**config.mk**
```make
export PLATFORM = asap7
export DESIGN_NAME = uart_rx_frame_parser_flat
export DESIGN_NICKNAME = d
export VERILOG_FILES = /design/src/rtl/uart_rx_frame_parser_if.sv /design/src/rtl/uart_rx_frame_parser.sv /design/src/flat_wrapper.sv
export SDC_FILE = /design/constraint.sdc
export NUM_CORES = 1
export LEC_CHECK = 0
export BUFFER_PORTS_ARGS = -buffer_cell BUFx2_ASAP7_75t_R
export CORE_MARGIN = 1
export CORE_UTILIZATION = 45
export CORNER = BC
export CTS_CLUSTER_DIAMETER = 40
export DETAILED_ROUTE_END_ITERATION = 12
export GPL_ROUTABILITY_DRIVEN = 0
export PLACE_DENSITY = 0.72
export SLEW_MARGIN = 30
export SYNTH_ARGS = -nofsm -noshare
export SYNTH_HDL_FRONTEND = slang
export SYNTH_SLANG_ARGS = --single-unit
```
**constraint.sdc**
```tcl
# times in ps, capacitances in fF
create_clock -name i_clk -period 426 [get_ports i_clk]
set_clock_uncertainty 20 [all_clocks]
set_input_delay 21.3 -clock i_clk [delete_from_list [all_inputs] [get_ports i_clk]]
set_output_delay 21.3 -clock i_clk [all_outputs]
set_load 1 [all_outputs]
```
**src/rtl/uart_rx_frame_parser_if.sv**
```systemverilog
// Byte-wide AXI-Stream link used on both sides of uart_rx_frame_parser.
// A beat transfers on a rising edge where tvalid && tready; the sender holds tdata/tlast stable until then.
interface uart_rx_frame_parser_if;
  logic       tvalid;
  logic       tready;
  logic [7:0] tdata;
  logic       tlast;

  modport master (output tvalid, output tdata, output tlast, input tready);
  modport slave  (input tvalid, input tdata, output tready);
endinterface

```
**src/rtl/uart_rx_frame_parser.sv**
```systemverilog
// Parses SOF/LEN/payload/CHK frames from a UART byte stream and releases only checksum-verified payloads.
// Optional inter-byte timeout is built when UART_FRAME_TIMEOUT_EN is defined.
module uart_rx_frame_parser #(
  parameter logic [7:0] SOF_BYTE     = 8'hA5,
  parameter int         MAX_LEN      = 32,
  parameter int         TIMEOUT_CLKS = 16*10*4
) (
  input  logic                   i_clk,
  input  logic                   i_arst_n,
  uart_rx_frame_parser_if.slave  s_axis,
  uart_rx_frame_parser_if.master m_axis,
  output logic                   o_err_len,
  output logic                   o_err_chk,
  output logic                   o_err_timeout,
  output logic [15:0]            o_frame_cnt,
  output logic [2:0]             dbg_state
);
  localparam int         AW        = (MAX_LEN > 1) ? $clog2(MAX_LEN) : 1;
  localparam int         DEPTH     = 1 << AW;
  localparam logic [7:0] MAX_LEN_B = 8'(MAX_LEN);

  typedef enum logic [2:0] {IDLE, LEN, PAYLOAD, CHK, EMIT} state_t;

  state_t        state_q, state_n;
  logic [7:0]    mem [DEPTH];
  logic [AW-1:0] last_q, last_n, idx_q, idx_n, idx_inc;
  logic [7:0]    sum_q, sum_n;
  logic [7:0]    data_q, data_n;
  logic          ready_q, ready_n, valid_q, valid_n, tlast_q, tlast_n;
  logic          err_len_q, err_len_n, err_chk_q, err_chk_n;
  logic [15:0]   cnt_q, cnt_n;
  logic          acc, wr_en, len_ok;

  assign acc     = s_axis.tvalid && ready_q;
  assign idx_inc = idx_q + 1'b1;
  assign len_ok  = (s_axis.tdata != 8'd0) && (s_axis.tdata <= MAX_LEN_B);

`ifdef UART_FRAME_TIMEOUT_EN
  localparam int TW = $clog2(TIMEOUT_CLKS + 1);
  logic [TW-1:0] to_q, to_n;
  logic          err_to_q, err_to_n;
`endif

  always_comb begin
    state_n   = state_q;
    last_n    = last_q;
    idx_n     = idx_q;
    sum_n     = sum_q;
    data_n    = data_q;
    valid_n   = valid_q;
    tlast_n   = tlast_q;
    err_len_n = 1'b0;
    err_chk_n = 1'b0;
    cnt_n     = cnt_q;
    wr_en     = 1'b0;
    unique case (state_q)
      IDLE: if (acc && s_axis.tdata == SOF_BYTE) state_n = LEN;
      LEN: if (acc) begin
        if (len_ok) begin
          // Store len-1 so the index compare stays within the buffer address width.
          last_n  = AW'(s_axis.tdata - 8'd1);
          sum_n   = 8'd0;
          idx_n   = '0;
          state_n = PAYLOAD;
        end else begin
          err_len_n = 1'b1;
          state_n   = IDLE;
        end
      end
      PAYLOAD: if (acc) begin
        // Checksum is the mod-256 sum of the payload bytes only.
        wr_en = 1'b1;
        sum_n = sum_q + s_axis.tdata;
        idx_n = idx_inc;
        if (idx_q == last_q) state_n = CHK;
      end
      CHK: if (acc) begin
        if (s_axis.tdata == sum_q) begin
          state_n = EMIT;
          idx_n   = '0;
          valid_n = 1'b1;
          data_n  = mem[AW'(0)];
          tlast_n = (last_q == '0);
        end else begin
          err_chk_n = 1'b1;
          state_n   = IDLE;
        end
      end
      EMIT: if (m_axis.tready) begin
        if (tlast_q) begin
          valid_n = 1'b0;
          tlast_n = 1'b0;
          cnt_n   = cnt_q + 16'd1;
          state_n = IDLE;
        end else begin
          idx_n   = idx_inc;
          data_n  = mem[idx_inc];
          tlast_n = (idx_inc == last_q);
        end
      end
      default: state_n = IDLE;
    endcase
`ifdef UART_FRAME_TIMEOUT_EN
    to_n     = '0;
    err_to_n = 1'b0;
    // An accepted byte always wins over an expiring timer in the same cycle.
    if ((state_q == LEN || state_q == PAYLOAD || state_q == CHK) && !acc) begin
      if (to_q == TW'(TIMEOUT_CLKS - 1)) begin
        err_to_n = 1'b1;
        state_n  = IDLE;
      end else begin
        to_n = to_q + 1'b1;
      end
    end
`endif
    ready_n = (state_n != EMIT);
  end

  always_ff @(posedge i_clk or negedge i_arst_n) begin
    if (!i_arst_n) begin
      state_q   <= IDLE;
      last_q    <= '0;
      idx_q     <= '0;
      sum_q     <= 8'd0;
      data_q    <= 8'd0;
      valid_q   <= 1'b0;
      tlast_q   <= 1'b0;
      ready_q   <= 1'b0;
      err_len_q <= 1'b0;
      err_chk_q <= 1'b0;
      cnt_q     <= 16'd0;
    end else begin
      state_q   <= state_n;
      last_q    <= last_n;
      idx_q     <= idx_n;
      sum_q     <= sum_n;
      data_q    <= data_n;
      valid_q   <= valid_n;
      tlast_q   <= tlast_n;
      ready_q   <= ready_n;
      err_len_q <= err_len_n;
      err_chk_q <= err_chk_n;
      cnt_q     <= cnt_n;
    end
  end

  always_ff @(posedge i_clk) begin
    if (wr_en) mem[idx_q] <= s_axis.tdata;
  end

`ifdef UART_FRAME_TIMEOUT_EN
  always_ff @(posedge i_clk or negedge i_arst_n) begin
    if (!i_arst_n) begin
      to_q     <= '0;
      err_to_q <= 1'b0;
    end else begin
      to_q     <= to_n;
      err_to_q <= err_to_n;
    end
  end
  assign o_err_timeout = err_to_q;
`else
  logic unused_timeout;
  assign unused_timeout = ^TIMEOUT_CLKS;
  assign o_err_timeout  = 1'b0;
`endif

  assign s_axis.tready = ready_q;
  assign m_axis.tvalid = valid_q;
  assign m_axis.tdata  = data_q;
  assign m_axis.tlast  = tlast_q;
  assign o_err_len     = err_len_q;
  assign o_err_chk     = err_chk_q;
  assign o_frame_cnt   = cnt_q;
  assign dbg_state     = state_q;
endmodule

```
**src/flat_wrapper.sv**
```systemverilog
// flat-port wrapper written by rule: the top's interface ports become plain ports
module uart_rx_frame_parser_flat 
#(
  parameter logic [7:0] SOF_BYTE     = 8'hA5,
  parameter int         MAX_LEN      = 32,
  parameter int         TIMEOUT_CLKS = 16*10*4
)
  (i_clk, i_arst_n, o_err_len, o_err_chk, o_err_timeout, o_frame_cnt, dbg_state, s_axis_tvalid, s_axis_tdata, s_axis_tready, m_axis_tvalid, m_axis_tdata, m_axis_tlast, m_axis_tready);
  uart_rx_frame_parser_if s_axis_i ();
  uart_rx_frame_parser_if m_axis_i ();
  input  logic i_clk;
  input  logic i_arst_n;
  output logic o_err_len;
  output logic o_err_chk;
  output logic o_err_timeout;
  output logic [15:0] o_frame_cnt;
  output logic [2:0] dbg_state;
  input wire logic [$bits(s_axis_i.tvalid)-1:0] s_axis_tvalid;
  input wire logic [$bits(s_axis_i.tdata)-1:0] s_axis_tdata;
  output wire logic [$bits(s_axis_i.tready)-1:0] s_axis_tready;
  output wire logic [$bits(m_axis_i.tvalid)-1:0] m_axis_tvalid;
  output wire logic [$bits(m_axis_i.tdata)-1:0] m_axis_tdata;
  output wire logic [$bits(m_axis_i.tlast)-1:0] m_axis_tlast;
  input wire logic [$bits(m_axis_i.tready)-1:0] m_axis_tready;
  assign s_axis_i.tvalid = s_axis_tvalid;
  assign s_axis_i.tdata = s_axis_tdata;
  assign s_axis_tready = s_axis_i.tready;
  assign m_axis_tvalid = m_axis_i.tvalid;
  assign m_axis_tdata = m_axis_i.tdata;
  assign m_axis_tlast = m_axis_i.tlast;
  assign m_axis_i.tready = m_axis_tready;
  uart_rx_frame_parser #(.SOF_BYTE(SOF_BYTE), .MAX_LEN(MAX_LEN), .TIMEOUT_CLKS(TIMEOUT_CLKS)) u_core (.i_clk(i_clk), .i_arst_n(i_arst_n), .s_axis(s_axis_i), .m_axis(m_axis_i), .o_err_len(o_err_len), .o_err_chk(o_err_chk), .o_err_timeout(o_err_timeout), .o_frame_cnt(o_frame_cnt), .dbg_state(dbg_state));
endmodule
```
== Yosys cells after proc, flatten, opt, wreduce, memory -nomap -nowiden ==
Memories as Yosys holds them, arrays and structs flattened.
Index checks and enable logic that the tools add are counted.

* Input bits: 12
* RAM bits: 256
* Word-level logic and storage cells: 97
* Flip-flop bits (word level): 50
* Memories: 1
* Output and inout port bits: 33

{| class="wikitable"
|+ Memory list
! name !! words !! width !! read ports !! clocked after memory_dff !! wr ports !! line !! source
|-
| u_core.mem || 32 || 8 || 2 || 0 || 1 || uart_rx_frame_parser.sv:25 || <nowiki>logic [7:0] mem [DEPTH];</nowiki>
|}

* Multiplexer cells: 47
* $add $sub $neg: 4
* Reductions and logical operators: 16
* Order comparisons: 1
* Equality and inequality tests: 17

{| class="wikitable"
|+ Operators with widths
! operator !! count
|-
| 2-to-1 mux 8 bit || 7
|-
| 2-to-1 mux 5 bit || 7
|-
| one-hot mux 8 bit (2 select lines) || 2
|-
| 2-to-1 mux 3 bit || 8
|-
| one-hot mux 5 bit (4 select lines) || 1
|-
| 2-to-1 mux 1 bit || 18
|-
| adder 16 x 1 -> 16 bit, second input constant || 1
|-
| one-hot mux 3 bit (5 select lines) || 1
|-
| inequality test 2 x 1 -> 1 bit, second input constant || 6
|-
| equality test 5 bit || 2
|-
| AND reduction 5 bit || 2
|-
| adder 8 bit || 1
|-
| equality test 8 bit || 1
|-
| equality test 8 bit, second input constant || 1
|-
| <= comparator 8 x 6 -> 1 bit, second input constant || 1
|-
| AND reduction 4 bit || 2
|-
| AND reduction 8 bit || 1
|-
| nonzero test 8 bit || 1
|-
| equality test 3 x 2 -> 1 bit, second input constant || 2
|-
| AND reduction 3 bit || 2
|-
| adder 5 x 1 -> 5 bit, second input constant || 1
|-
| logical NOT 5 bit || 1
|-
| subtractor 5 x 1 -> 5 bit, second input constant || 1
|-
| inequality test 2 bit, second input constant || 2
|-
| other kinds (9) || 13
|}

== Longest topological paths before layout ==
Gate-level depths: netlist (run 1).

* Word-level depth: 6
* Gate-level depth with buffers: 12
* Gate-level depth less buffers: 10

== Worst setup path before layout (run 1) ==
No wires, ideal clock.

* Path kind: reg-to-reg
* Start point: register u_core.state_q[1] (netlist: u_core.dbg_state[1])
* End point: register u_core.cnt_q[15] (netlist: u_core.o_frame_cnt[15])
* Required time: 390.8 ps
* Setup time: 15.2 ps
* Period minus slack after synthesis: 290.2 ps
* Slack: 135.8 ps
* Stages on the path, launching flop included: 9
* Arrival time: 255.0 ps
* Path buffers: 1
* Cells stage by stage: DFFASRHQNx1 > BUFx4f > NAND2x2 > OR5x1 > OR3x1 > OR5x1 > OR4x1 > OR3x1 > XNOR2x1

* Longest elaborated chain between the ends: 2

{| class="wikitable"
|+ RTL lines
! item !! line !! source
|-
| start: declaration || uart_rx_frame_parser.sv:24 || <nowiki>state_t state_q, state_n;</nowiki>
|-
| start signal: assignment || uart_rx_frame_parser.sv:133 || <nowiki>state_q <= state_n;</nowiki>
|-
| equality test 3 bit || uart_rx_frame_parser.sv:56 || <nowiki>unique case (state_q)</nowiki>
|-
| AND reduction 3 bit (no source line) || - ||
|-
| end signal: assignment || uart_rx_frame_parser.sv:143 || <nowiki>cnt_q <= cnt_n;</nowiki>
|-
| end: declaration || uart_rx_frame_parser.sv:31 || <nowiki>logic [15:0] cnt_q, cnt_n;</nowiki>
|}

No other way between the ends.
A chain may end at the register's enable or synchronous reset.

== Worst setup path after layout (run 1) ==
* Start point: register u_core.state_q[1] (netlist: u_core.dbg_state[1])
* End point: memory u_core.mem[27][1]

* Longest elaborated chain between the ends: 4

{| class="wikitable"
|+ RTL lines
! item !! line !! source
|-
| equality test 3 x 2 -> 1 bit || uart_rx_frame_parser.sv:56 ||
|-
| 2-to-1 mux 1 bit || uart_rx_frame_parser.sv:56 ||
|-
| 2-to-1 mux 1 bit || uart_rx_frame_parser.sv:148 || <nowiki>if (wr_en) mem[idx_q] <= s_axis.tdata;</nowiki>
|-
| 2-to-1 mux 1 bit (implied by the code) || uart_rx_frame_parser.sv:148 ||
|-
| end: declaration || uart_rx_frame_parser.sv:25 ||
|}

No other way between the ends.

==> results of run 1 <==
worst max-delay path, delay by kind of cell, from the launching register on:
| kind | cells | cell delay (ps) |
|---|---|---|
| AND/OR/NAND/NOR | 5 | 182 |
| flip-flops | 1 | 64 |
| buffers and inverters | 2 | 47 |
| AO/OA/AOI/OAI | 1 | 18 |
metal layers:
| layer | wire length [um] | part of all wire | up-vias |
|---|---|---|---|
| M4 | 474 | 0.10 | 90 |
| M1 | - | - | 5984 |
| M3 | 2243 | 0.48 | 842 |
| M7 | 0 | 0 | - |
| M2 | 1821 | 0.39 | 8588 |
| M5 | 92 | 0.020 | 0 |
| M6 | 0 | 0 | 0 |
per-stage QoR:
step                      hold WS, ps  setup WS, ps
after floorplan                -15.60         135.8
after global placement          22.07         85.22
after detailed placement        21.87         81.55
after CTS                      0.5197         80.55
after global routing           0.3213         66.19
final                         -0.2567         76.16
area by class of cell:
class                      instances  share of cell area
sequential                       306              0.3914
tap                              166             0.02024
clock buffer                      25             0.02914
clock inverter                     7            0.003536
inverter                         184             0.03371
tie                               51            0.009327
timing repair buffer             102             0.03335
multi-input combinational       1159              0.4793
how the worst max path moves through the flow:
stage	startpoint	depth (start not counted)	slack, ps	to
2_1_floorplan	u_core.dbg_state[1]$_DFF_PN0_	8	136	u_core.o_frame_cnt[15]$_DFFE_PN0P_
3_3_place_gp	u_core.dbg_state[1]$_DFF_PN0_	8	85	u_core.mem[27][1]$_DFFE_PP_
3_5_place_dp	u_core.dbg_state[1]$_DFF_PN0_	8	82	u_core.mem[27][5]$_DFFE_PP_
4_1_cts	u_core.dbg_state[1]$_DFF_PN0_	8	81	u_core.mem[27][5]$_DFFE_PP_
5_1_grt	u_core.dbg_state[1]$_DFF_PN0_	8	66	u_core.mem[27][5]$_DFFE_PP_
6_report	u_core.dbg_state[1]$_DFF_PN0_	8	76	u_core.mem[27][1]$_DFFE_PP_
power by group:
group          leakage [nW]  total (mW)  switching (mW)  internal [mW]
clock                  7.39       0.872           0.402          0.470
combinational           122       0.111          0.0612         0.0497
sequential             40.6        1.05          0.0109           1.04
cells in the mapped netlist (all sizes together), types with 2 or more instances:
cell | n | share of area
NOR3 | 5 | 0.0035
NAND2 | 323 | 0.12
AO32 | 3 | 0.0015
MAJ | 3 | 0.0017
OR3 | 68 | 0.026
AO221 | 12 | 0.0077
DFFHQN | 256 | 0.33
AND2 | 16 | 0.0061
OR4 | 8 | 0.0036
OR5 | 3 | 0.0015
AND3 | 92 | 0.035
AOI21 | 11 | 0.0056
XOR2 | 3 | 0.0021
BUF | 152 | 0.049
AND5 | 2 | 0.0010
OA33 | 7 | 0.0045
DFFASRHQN | 50 | 0.083
AO21 | 137 | 0.053
OA211 | 117 | 0.060
INV | 184 | 0.035
AND4 | 10 | 0.0045
OR2 | 19 | 0.0073
XNOR2 | 40 | 0.028
NOR2 | 39 | 0.015
OA21 | 223 | 0.10
OAI21 | 12 | 0.0061
cells by family after synthesis:
| logic type | after synthesis | synth area share |
|---|---|---|
| AND/OR/NAND/NOR | 585 | 0.2285 |
| XOR/XNOR | 43 | 0.03036 |
| other | 2 | 0.0003843 |
| buffers and inverters | 336 | 0.08480 |
| AO/OA/AOI/OAI | 527 | 0.2422 |
| adder cells (fa/ha/maj) | 4 | 0.002626 |
| flip-flops | 306 | 0.4112 |
timing repair:
item,4_1_cts,5_1_grt
endpoints found under the setup margin,0,0
endpoints found under the hold margin,163,0
hold buffers,34,0
flip-flops by register name (all words and copies together), names as in the netlist:
register	cells
u_core.dbg_state	3
u_core.mem	256
u_core.idx_q	5
u_core.last_q	5
u_core.m_axis.tvalid	1
u_core.o_err_chk	1
u_core.sum_q	8
u_core.o_frame_cnt	16
u_core.m_axis.tlast	1
u_core.o_err_len	1
u_core.m_axis.tdata	8
u_core.s_axis.tready	1
==> impl_metrics.py, run 1 <==
metrics = {
    "critical_path": {
        "r2r_end": "u_core.mem[27][1]$_DFFE_PP_",
        "reg2reg_depth": 8,
        "cp_data_arrival_time_ps": 385,
        "crit_path_end_kind": "flip-flop",
        "cp-start-kind": "flip-flop",
        "r2r-start": "u_core.dbg_state[1]$_DFF_PN0_",
        "path_max_fanout": 19,
        "max_stage_delay_ps": 64,
        "required_ps": 461,
        "crit_path_cell_trace": "INVx2 -> AND3x1 -> AND3x1 -> AND4x1 -> BUFx3 -> NAND2x1 -> NAND2x1 -> OA21x2",
        "criticalPathCategory": "flip-flop to flip-flop",
        "r2r_slack_ps": 76,
        "crit_slowest_cell": "DFFASRHQNx1",
    },
    "layout": {
        "regArea_um2": 93.60,
        "fin_util": 0.4751,
        "post_layout_nonfiller_instances": 2000,
        "multiInputGateArea_um2": 114.6,
        "layout.nets": 1835,
        "design_area_um2": 239.2,
        "final_common_cell": "NAND2x1",
        "nFillCells": 2456,
        "final_cell_mix": "322 x NAND2x1, 256 x DFFHQNx1, 223 x OA21x2",
        "diodes": 0,
        "final_layout_size_suffix_gt1_frac": 0.3086,
        "syn2layout_area_growth_pct": 5.066,
    },
    "power": {
        "p_leak_nw": 170.1,
        "power.total_mw": 2.037,
        "ir_worst_vdd_mv": 4.291,
        "p_per_area_mw_per_mm2": 8518,
    },
    "timing": {
        "fin_crit_ps": 349.8,
        "slew_headroom": 0.4732,
        "fin_crit_sh": 0.8212,
        "max_freq_mhz": 2858,
        "worstMarginPinSlew_ps": 168.6,
        "setup_tns_ps": 0,
        "final_max_slew_viol_count": 0,
        "hold_viol_final": 1,
        "rsz0062_at_grt": "false",
        "fin_hold_ws_ps": -0.2567,
        "setup_viol": 0,
    },
    "yosys": {
        "avgSynthCellArea_um2": 0.1263,
        "ys_types": 39,
        "synthArstFlopShare": 0.1634,
        "ys_ff_latch": 306,
        "ys_seq_area_frac": 0.4112,
        "synthCells": 1803,
        "ys.flop_type": "DFFHQNx1",
        "netlist_area_um2": 227.6,
        "yosys_warnings": 1,
    },
    "clock_tree": {
        "cts_root_buf": "BUFx8",
        "ctsResizeCount": 0,
        "cts_tree": "built",
        "cts_buffer_depth": 3,
        "numCtsBuffers": 18,
        "clkSlewWorstSetupHoldPaths_ps": 15,
        "postCtsSetupBuffers": 0,
        "clock_sinks": 306,
        "h-tree-depth": 1,
        "clock_latency_ps": 69,
    },
    "global_routing": {
        "grt_use_m3": 0.1881,
        "grt_pass1_wl_um": 7144,
        "gr-usage-m4": 0.01444,
        "grt_use_m2": 0.2301,
        "grt.busiest_layer": "M2",
        "grt_max_degree": 76,
        "overflow": 0,
        "grt_pass1_vias": 13650,
        "grt_usage": 0.09189,
    },
    "place": {
        "dp.cells": 1934,
        "dp_hpwl_um": 2926,
        "dpl-instance-area_um2": 228.9,
        "numPortBuffers": 43,
    },
    "min_path": {
        "whs_path_depth": 3,
        "holdPathEnd": "u_core.mem[14][2]$_DFFE_PP_",
        "holdCritStartpoint": "s_axis_tdata[2]",
        "hp-class": "input port to flip-flop",
    },
    "run_status": {
        "status": "finished with violations",
        "violations": "hold timing",
    },
    "die": {
        "fp.dieArea_um2": 599.8,
        "io_pins": 45,
        "fp.coreArea_um2": 503.4,
        "die_y_um": 24.49,
        "rows": 83,
        "initial_core_util": 0.4522,
        "fp.dieW_um": 24.49,
    },
    "routing": {
        "drt-total-wl_um": 4632,
        "antenna_left": 0,
        "drc": 0,
        "drt-vias-per-instance": 7.752,
        "num_vias": 15500,
        "drt_first_iter_violations": 366,
        "post_drt_wl_per_cell_um": 2.316,
        "firstDrtPassIters": 4,
    },
    "job": {
        "cap_violations": 0,
    },
}
Note: power is estimated with default switching activity, not from simulation.
==> run 2, diff against run 1 <==
--- a/config.mk
+++ b/config.mk
@@ -5,6 +5,7 @@
 export SDC_FILE = /design/constraint.sdc
 export NUM_CORES = 1
 export LEC_CHECK = 0
+export ABC_AREA = 1
 export BUFFER_PORTS_ARGS = -buffer_cell BUFx2_ASAP7_75t_R
 export CORE_MARGIN = 1
 export CORE_UTILIZATION = 45
@@ -12,7 +13,7 @@
 export CTS_CLUSTER_DIAMETER = 40
 export DETAILED_ROUTE_END_ITERATION = 12
 export GPL_ROUTABILITY_DRIVEN = 0
-export PLACE_DENSITY = 0.72
+export PLACE_DENSITY = 0.74
 export SLEW_MARGIN = 30
 export SYNTH_ARGS = -nofsm -noshare
 export SYNTH_HDL_FRONTEND = slang
==> constraint.sdc (replaced) <==
# times in ps, capacitances in fF
create_clock -name i_clk -period 310 [get_ports i_clk]
set_clock_uncertainty 20 [all_clocks]
set_input_delay 15.5 -clock i_clk [delete_from_list [all_inputs] [get_ports i_clk]]
set_output_delay 15.5 -clock i_clk [all_outputs]
set_load 1 [all_outputs]
==> run 2 against run 1 <==
The flow now finishes without violations. Final cell count is 4.4% higher. Routed wire length is 4.6% higher. Largest cell class unchanged. Via count is 0.66% higher. Sequential cell count is the same. First-iteration DRC count is 45% lower. Total power increased to 3.2 times the previous value. Clock-buffer cell count grew 1. Synthesized cell count grew 1.2%. Worst setup slack got worse by 73 ps. Sequential share of layout area is 3.6 points lower.
==> impl_metrics.py, run 2 <==
metrics = {
    "global_routing": {
        "grt_use_m2": 0.2314,
        "overflow": 0,
        "grt_pass1_wl_um": 7570,
        "grt_usage": 0.08929,
        "grt_pass1_vias": 13860,
        "gr-usage-m4": 0.01311,
        "grt_max_degree": 51,
        "grt_use_m3": 0.1803,
        "grt.busiest_layer": "M2",
    },
    "routing": {
        "drt_first_iter_violations": 203,
        "drt-vias-per-instance": 7.478,
        "drt-total-wl_um": 4844,
        "num_vias": 15610,
        "post_drt_wl_per_cell_um": 2.321,
        "antenna_left": 0,
        "firstDrtPassIters": 4,
        "drc": 0,
    },
    "layout": {
        "largest_register_ffs": 256,
        "final_common_cell": "NOR2x1",
        "final_layout_size_suffix_gt1_frac": 0.2854,
        "diodes": 0,
        "nFillCells": 2570,
        "regMostFlops": "u_core.mem",
        "post_layout_nonfiller_instances": 2087,
        "syn2layout_area_growth_pct": 5.225,
        "layout.nets": 1916,
        "final_cell_mix": "295 x NOR2x1, 284 x NAND2x1, 260 x OA21x2",
    },
    "yosys": {
        "yosysMostFrequentCell": "NOR2x1",
        "ys_types": 39,
        "synth_top_area_frac": 0.2982,
        "synthTopCellsByCount": "295 x NOR2x1, 285 x NAND2x1, 260 x OA21x2, 256 x DFFHQNx1, 130 x NOR3x1",
        "netlist_area_um2": 250.3,
        "ys_seq_area_frac": 0.3740,
        "synthCells": 1824,
        "yosys_warnings": 1,
        "synth_top_area_cell": "DFFHQNx1",
        "ys.flop_type": "DFFHQNx1",
        "avgSynthCellArea_um2": 0.1372,
        "synthTopCellsByArea": "DFFHQNx1 30%, OA21x2 11%, NOR2x1 10%",
        "ys_ff_latch": 306,
        "synthArstFlopShare": 0.1634,
    },
    "timing": {
        "final_max_slew_viol_count": 0,
        "setup_tns_ps": 0,
        "rsz0062_at_grt": "false",
        "fin_crit_ps": 306.7,
        "fin_crit_sh": 0.9892,
        "setup_viol": 0,
        "slew_headroom": 0.4851,
        "worstMarginPinSlew_ps": 164.8,
        "hold_viol_final": 0,
        "max_freq_mhz": 3261,
    },
    "critical_path": {
        "crit_buf_inv": 2,
        "reg2reg_depth": 9,
        "criticalPathCategory": "flip-flop to flip-flop",
        "r2r_slack_ps": 3,
        "crit_path_cell_trace": "BUFx6f -> BUFx3 -> NOR3x1 -> NOR2x1 -> AOI21x1 -> OAI21x1 -> AOI21x1 -> OAI21x1 -> AOI21x1",
        "cp-start-kind": "flip-flop",
        "cpLargestDelayFamily": "buffers and inverters",
        "max_stage_delay_ps": 51,
        "cp_data_arrival_time_ps": 337,
        "crit_path_end_kind": "flip-flop",
        "crit_slowest_cell": "DFFASRHQNx1",
        "r2r_end": "u_core.m_axis.tdata[4]$_DFFE_PN0P_",
        "required_ps": 341,
        "path_max_fanout": 50,
        "cp_common_cell": "AOI21x1",
        "r2r-start": "u_core.idx_q[0]$_DFFE_PN0P_",
    },
    "die": {
        "die_y_um": 25.58,
        "fp.dieArea_um2": 654.5,
        "initial_core_util": 0.4526,
        "rows": 87,
        "fp.coreArea_um2": 553.0,
        "io_pins": 45,
        "fp.dieW_um": 25.58,
    },
    "job": {
        "cap_violations": 0,
    },
    "run_status": {
        "status": "complete, no violations",
    },
    "clock_tree": {
        "cts_root_buf": "BUFx8",
        "postCtsSetupBuffers": 0,
        "ctsResizeCount": 0,
        "numCtsBuffers": 17,
        "cts_tree": "built",
        "cts_buffer_depth": 3,
        "clkSlewWorstSetupHoldPaths_ps": 14,
        "clock_sinks": 306,
        "h-tree-depth": 1,
        "clock_latency_ps": 69,
    },
    "place": {
        "numPortBuffers": 43,
        "dp_hpwl_um": 3212,
        "dp.cells": 2007,
    },
    "min_path": {
        "hp-class": "input port to flip-flop",
        "whs_path_depth": 7,
        "holdPathEnd": "u_core.o_frame_cnt[15]$_DFFE_PN0P_",
        "holdCritStartpoint": "m_axis_tready",
    },
    "power": {
        "p_per_area_mw_per_mm2": 24830,
        "ir_worst_vdd_mv": 9.431,
        "p_leak_nw": 163.2,
    },
}
[run 2: changes by cell type after synthesis, sizes merged, moves of 15 or more]
cell / delta
AOI21: +92
OA21: +37
BUF: -30
OR2: -15
XNOR2: -32
OA211: -117
XOR2: +28
NOR2: +258
OR3: -68
OAI21: +52
NOR3: +125
AO21: -112
AND3: -59
INV: -110
[run 2: final cells by class]
class | instances | area (um^2) | share of cell area
tie | 51 | 2.231 | 0.008469
clock buffer | 26 | 6.226 | 0.02364
clock inverter | 3 | 0.2916 | 0.001107
sequential | 306 | 93.60 | 0.3554
multi-input combinational | 1320 | 141.3 | 0.5365
inverter | 74 | 3.572 | 0.01356
timing repair buffer | 133 | 11.08 | 0.04207
tap | 174 | 5.074 | 0.01926
[run 2: report_power, final]
group	internal [mW]	switching [mW]	leakage (nW)
logic	1.29	1.92	118
clock network	0.559	0.524	6.26
registers	1.97	0.277	38.4
[run 2: worst max-delay path by stage]
stage	from	endpoint	slack, ps	depth (start not counted)
after detailed placement	u_core.idx_q[0]$_DFFE_PN0P_	u_core.mem[4][4]$_DFFE_PP_	30	6
after floorplan	u_core.dbg_state[1]$_DFF_PN0_	u_core.mem[3][5]$_DFFE_PP_	58	9
final	u_core.idx_q[0]$_DFFE_PN0P_	u_core.m_axis.tdata[4]$_DFFE_PN0P_	3	9
after global routing	u_core.idx_q[0]$_DFFE_PN0P_	u_core.mem[0][5]$_DFFE_PP_	8	7
after CTS	u_core.idx_q[0]$_DFFE_PN0P_	u_core.mem[0][5]$_DFFE_PP_	24	7
after global placement	u_core.idx_q[0]$_DFFE_PN0P_	u_core.mem[4][2]$_DFFE_PP_	34	6
[run 2: kinds of logic after synthesis]
group                      synth area share
xor gates and xnor gates            0.02499
adders and majority gates          0.001864
and+or+nand+nor                      0.3395
other                             0.0003495
buffers and inverters               0.06139
AOI/OAI and AO/OA                    0.1979
DFF                                  0.3740
[run 2: worst register-to-register path: stages, from the launching register on]
cell	delay, ps
DFFASRHQNx1	51
BUFx6f	34
BUFx3	96
NOR3x1	14
NOR2x1	14
AOI21x1	11
OAI21x1	13
AOI21x1	16
OAI21x1	12
AOI21x1	11
[run 2: per-layer routing]
| metal | vias to the layer above | wire length (um) |
|---|---|---|
| M3 | 743 | 2337 |
| M5 | 0 | 64 |
| M4 | 48 | 408 |
| M2 | 8767 | 2033 |
| M1 | 6049 | - |
| M7 | - | 0 |
| M6 | 0 | 0 |
[run 2: timing repair]
action / 4_1_cts / 5_1_grt
hold buffers: 51 / 0
endpoints found under the setup margin: 0 / 0
hold endpoints to repair: 272 / 0
[run 2: stage by stage]
stage	utilization	power (mW)	hold slack [ps]	cell area, um^2	setup WS [ps]
after floorplan	-	5.108	-21.40	252.5	58.38
after global placement	0.4577	5.451	18.74	253.2	33.68
after detailed placement	0.4577	5.475	18.95	253.2	29.78
after CTS	0.4762	6.547	0.1333	263.4	23.78
after global routing	0.4762	6.744	2.352	263.4	7.891
final	0.4762	6.541	1.759	263.4	3.333
==> run 3, diff against run 2 <==
--- a/config.mk
+++ b/config.mk
@@ -7,13 +7,16 @@
 export LEC_CHECK = 0
 export ABC_AREA = 1
 export BUFFER_PORTS_ARGS = -buffer_cell BUFx2_ASAP7_75t_R
+export CELL_PAD_IN_SITES_DETAIL_PLACEMENT = 1
+export CELL_PAD_IN_SITES_GLOBAL_PLACEMENT = 2
 export CORE_MARGIN = 1
-export CORE_UTILIZATION = 45
+export CORE_UTILIZATION = 39
 export CORNER = BC
 export CTS_CLUSTER_DIAMETER = 40
 export DETAILED_ROUTE_END_ITERATION = 12
 export GPL_ROUTABILITY_DRIVEN = 0
-export PLACE_DENSITY = 0.74
+export PLACE_DENSITY = 0.87
+export SETUP_SLACK_MARGIN = 5.0
 export SLEW_MARGIN = 30
 export SYNTH_ARGS = -nofsm -noshare
 export SYNTH_HDL_FRONTEND = slang
==> run 3 against run 2 <==
Via count is 0.79% lower. Clock power is 6% higher. Final area is 1.3% higher. Die area is 14% higher. Fmax is 4.1% higher. Sequential power hardly changed. Sequential share of layout area is 0.46 points lower. Non-clock buffer count is 5 higher. Largest cell class unchanged. Combinational power is 2% higher. First-iteration DRC count is 26% higher. Hold slack better by 4.0 ps.
==> impl_metrics.py, run 3 (synthesis results as in run 2) <==
metrics = {
    "global_routing": {
        "overflow": 0,
        "grt_pass1_wl_um": 8040,
        "grt_pass1_vias": 14470,
        "grt_usage": 0.08380,
        "grt_max_degree": 54,
    },
    "critical_path": {
        "r2r_slack_ps": 15,
        "cp_data_arrival_time_ps": 331,
        "path_max_fanout": 19,
        "cp-start-kind": "flip-flop",
        "crit_path_end_kind": "flip-flop",
        "required_ps": 347,
        "criticalPathCategory": "flip-flop to flip-flop",
    },
    "power": {
        "p_leak_nw": 165.9,
        "power.total_mw": 6.650,
        "ir_worst_vdd_mv": 8.227,
        "p_per_area_mw_per_mm2": 24920,
    },
    "clock_tree": {
        "clock_latency_ps": 70,
        "clkSlewWorstSetupHoldPaths_ps": 13,
        "numCtsBuffers": 18,
        "cts_tree": "built",
        "h-tree-depth": 1,
        "ctsResizeCount": 0,
        "cts_root_buf": "BUFx8",
        "cts_buffer_depth": 3,
        "clock_sinks": 306,
    },
    "layout": {
        "final_common_cell": "NOR2x1",
        "syn2layout_area_growth_pct": 6.611,
        "largest_register_ffs": 256,
        "layout.nets": 1922,
        "regMostFlops": "u_core.mem",
        "nFillCells": 3721,
        "diodes": 0,
        "final_layout_size_suffix_gt1_frac": 0.2884,
        "final_cell_mix": "295 x NOR2x1, 284 x NAND2x1, 260 x OA21x2",
    },
    "routing": {
        "drt-vias-per-instance": 7.188,
        "drt-total-wl_um": 5192,
        "antenna_left": 0,
        "drt_first_iter_violations": 256,
        "post_drt_wl_per_cell_um": 2.410,
        "drc": 0,
        "firstDrtPassIters": 4,
        "num_vias": 15480,
    },
    "timing": {
        "worstMarginPinSlew_ps": 185.9,
        "setup_tns_ps": 0,
        "fin_crit_ps": 294.7,
        "hold_viol_final": 0,
        "setup_ws_ps": 15.28,
        "slew_headroom": 0.4190,
        "fin_crit_sh": 0.9507,
        "max_freq_mhz": 3393,
        "final_max_slew_viol_count": 0,
        "rsz0062_at_grt": "false",
        "setup_viol": 0,
    },
    "place": {
        "place_ws_ps": 2.616,
        "numPortBuffers": 43,
        "dp_hpwl_um": 3446,
    },
    "die": {
        "io_pins": 45,
        "die_y_um": 27.33,
        "fp.coreArea_um2": 634.6,
        "fp.dieArea_um2": 747.1,
        "fp.dieW_um": 27.33,
        "rows": 93,
        "initial_core_util": 0.3944,
    },
    "min_path": {
        "hp-class": "input port to flip-flop",
    },
    "run_status": {
        "status": "complete, no violations",
    },
    "job": {
        "cap_violations": 0,
    },
}
==> run 3: changes by cell type in the layout (fill, tap and decap cells not counted) <==
| cell | delta |
|---|---|
| BUFx6f | +7 |
| BUFx3 | -4 |
| BUFx16f | +2 |
| BUFx2 | +2 |
| BUFx5 | +2 |
| BUFx12 | -1 |
| BUFx24 | +1 |
| BUFx4f | -1 |
| INVx6 | +1 |
| INVx8 | -1 |
==> run 3: through the flow <==
stage | cell area, um^2 | util | cells | hold WS (ps)
floorplan | 252.5 | - | 1873 | -21.40
CTS | 265.8 | 0.4189 | 2147 | 1.874
finish | 266.9 | 0.4205 | 2154 | 5.727
detailed placement | 254.7 | 0.4013 | 2061 | 19.73
global route | 266.9 | 0.4205 | 2154 | 4.030
global placement | 254.7 | 0.4013 | 2061 | 19.33
==> run 3: layout make-up <==
class | count | area, um^2 | area share
tie cells | 51 | 2.231 | 0.008359
well taps | 233 | 6.794 | 0.02546
flip-flops and latches | 306 | 93.60 | 0.3508
repair buffers | 138 | 12.26 | 0.04595
inverters | 74 | 3.572 | 0.01339
clock buffers | 29 | 6.823 | 0.02557
multi-input cells | 1320 | 141.3 | 0.5295
clock inverters | 3 | 0.2624 | 0.0009834
==> run 3: worst max-delay path: stages, from the launching register on <==
cell and delay (ps):
DFFASRHQNx1 51, BUFx6f 25, NAND2x2 30, BUFx3 37, INVx2 44, NAND2x2 21
BUFx6f 21, OA21x2 19
==> run 3: path summary, 6_finish.rpt <==
check                                             from                                 to  cells after the start
max in group asynchronous                     i_arst_n      u_core.dbg_state[0]$_DFF_PN0_                      5
hold reg to reg            u_core.sum_q[7]$_DFFE_PN0P_        u_core.sum_q[7]$_DFFE_PN0P_                      1
min in group asynchronous                     i_arst_n  u_core.o_frame_cnt[8]$_DFFE_PN0P_                      5
hold / removal                         s_axis_tdata[1]        u_core.mem[20][1]$_DFFE_PP_                      4
setup / recovery           u_core.idx_q[1]$_DFFE_PN0P_        u_core.mem[28][7]$_DFFE_PP_                      7
setup reg to reg           u_core.idx_q[1]$_DFFE_PN0P_        u_core.mem[28][7]$_DFFE_PP_                      7
==> run 3: routing by layer <==
layer | GRT usage | vias to the layer above | wire, um
M5 | 0.008604 | 0 | 74
M3 | 0.1776 | 532 | 2596
M7 | 0 | - | 0
M2 | 0.2074 | 8842 | 2242
M4 | 0.01078 | 47 | 279
M6 | 0 | 0 | 0
M1 | - | 6063 | -
==> run 3: power by group <==
group          switching [mW]  total, mW  internal (mW)
sequential              0.276       2.24           1.97
combinational            1.94       3.26           1.32
clock                   0.540       1.15          0.609
==> run 3: what timing repair did <==
| item | 4_1_cts | 5_1_grt |
|---|---|---|
| hold buffers | 52 | 0 |
| setup buffers | 2 | 7 |
| endpoints found under the setup margin | 9 | 53 |
| pin swaps | 2 | 6 |
| hold endpoints to repair | 218 | 0 |
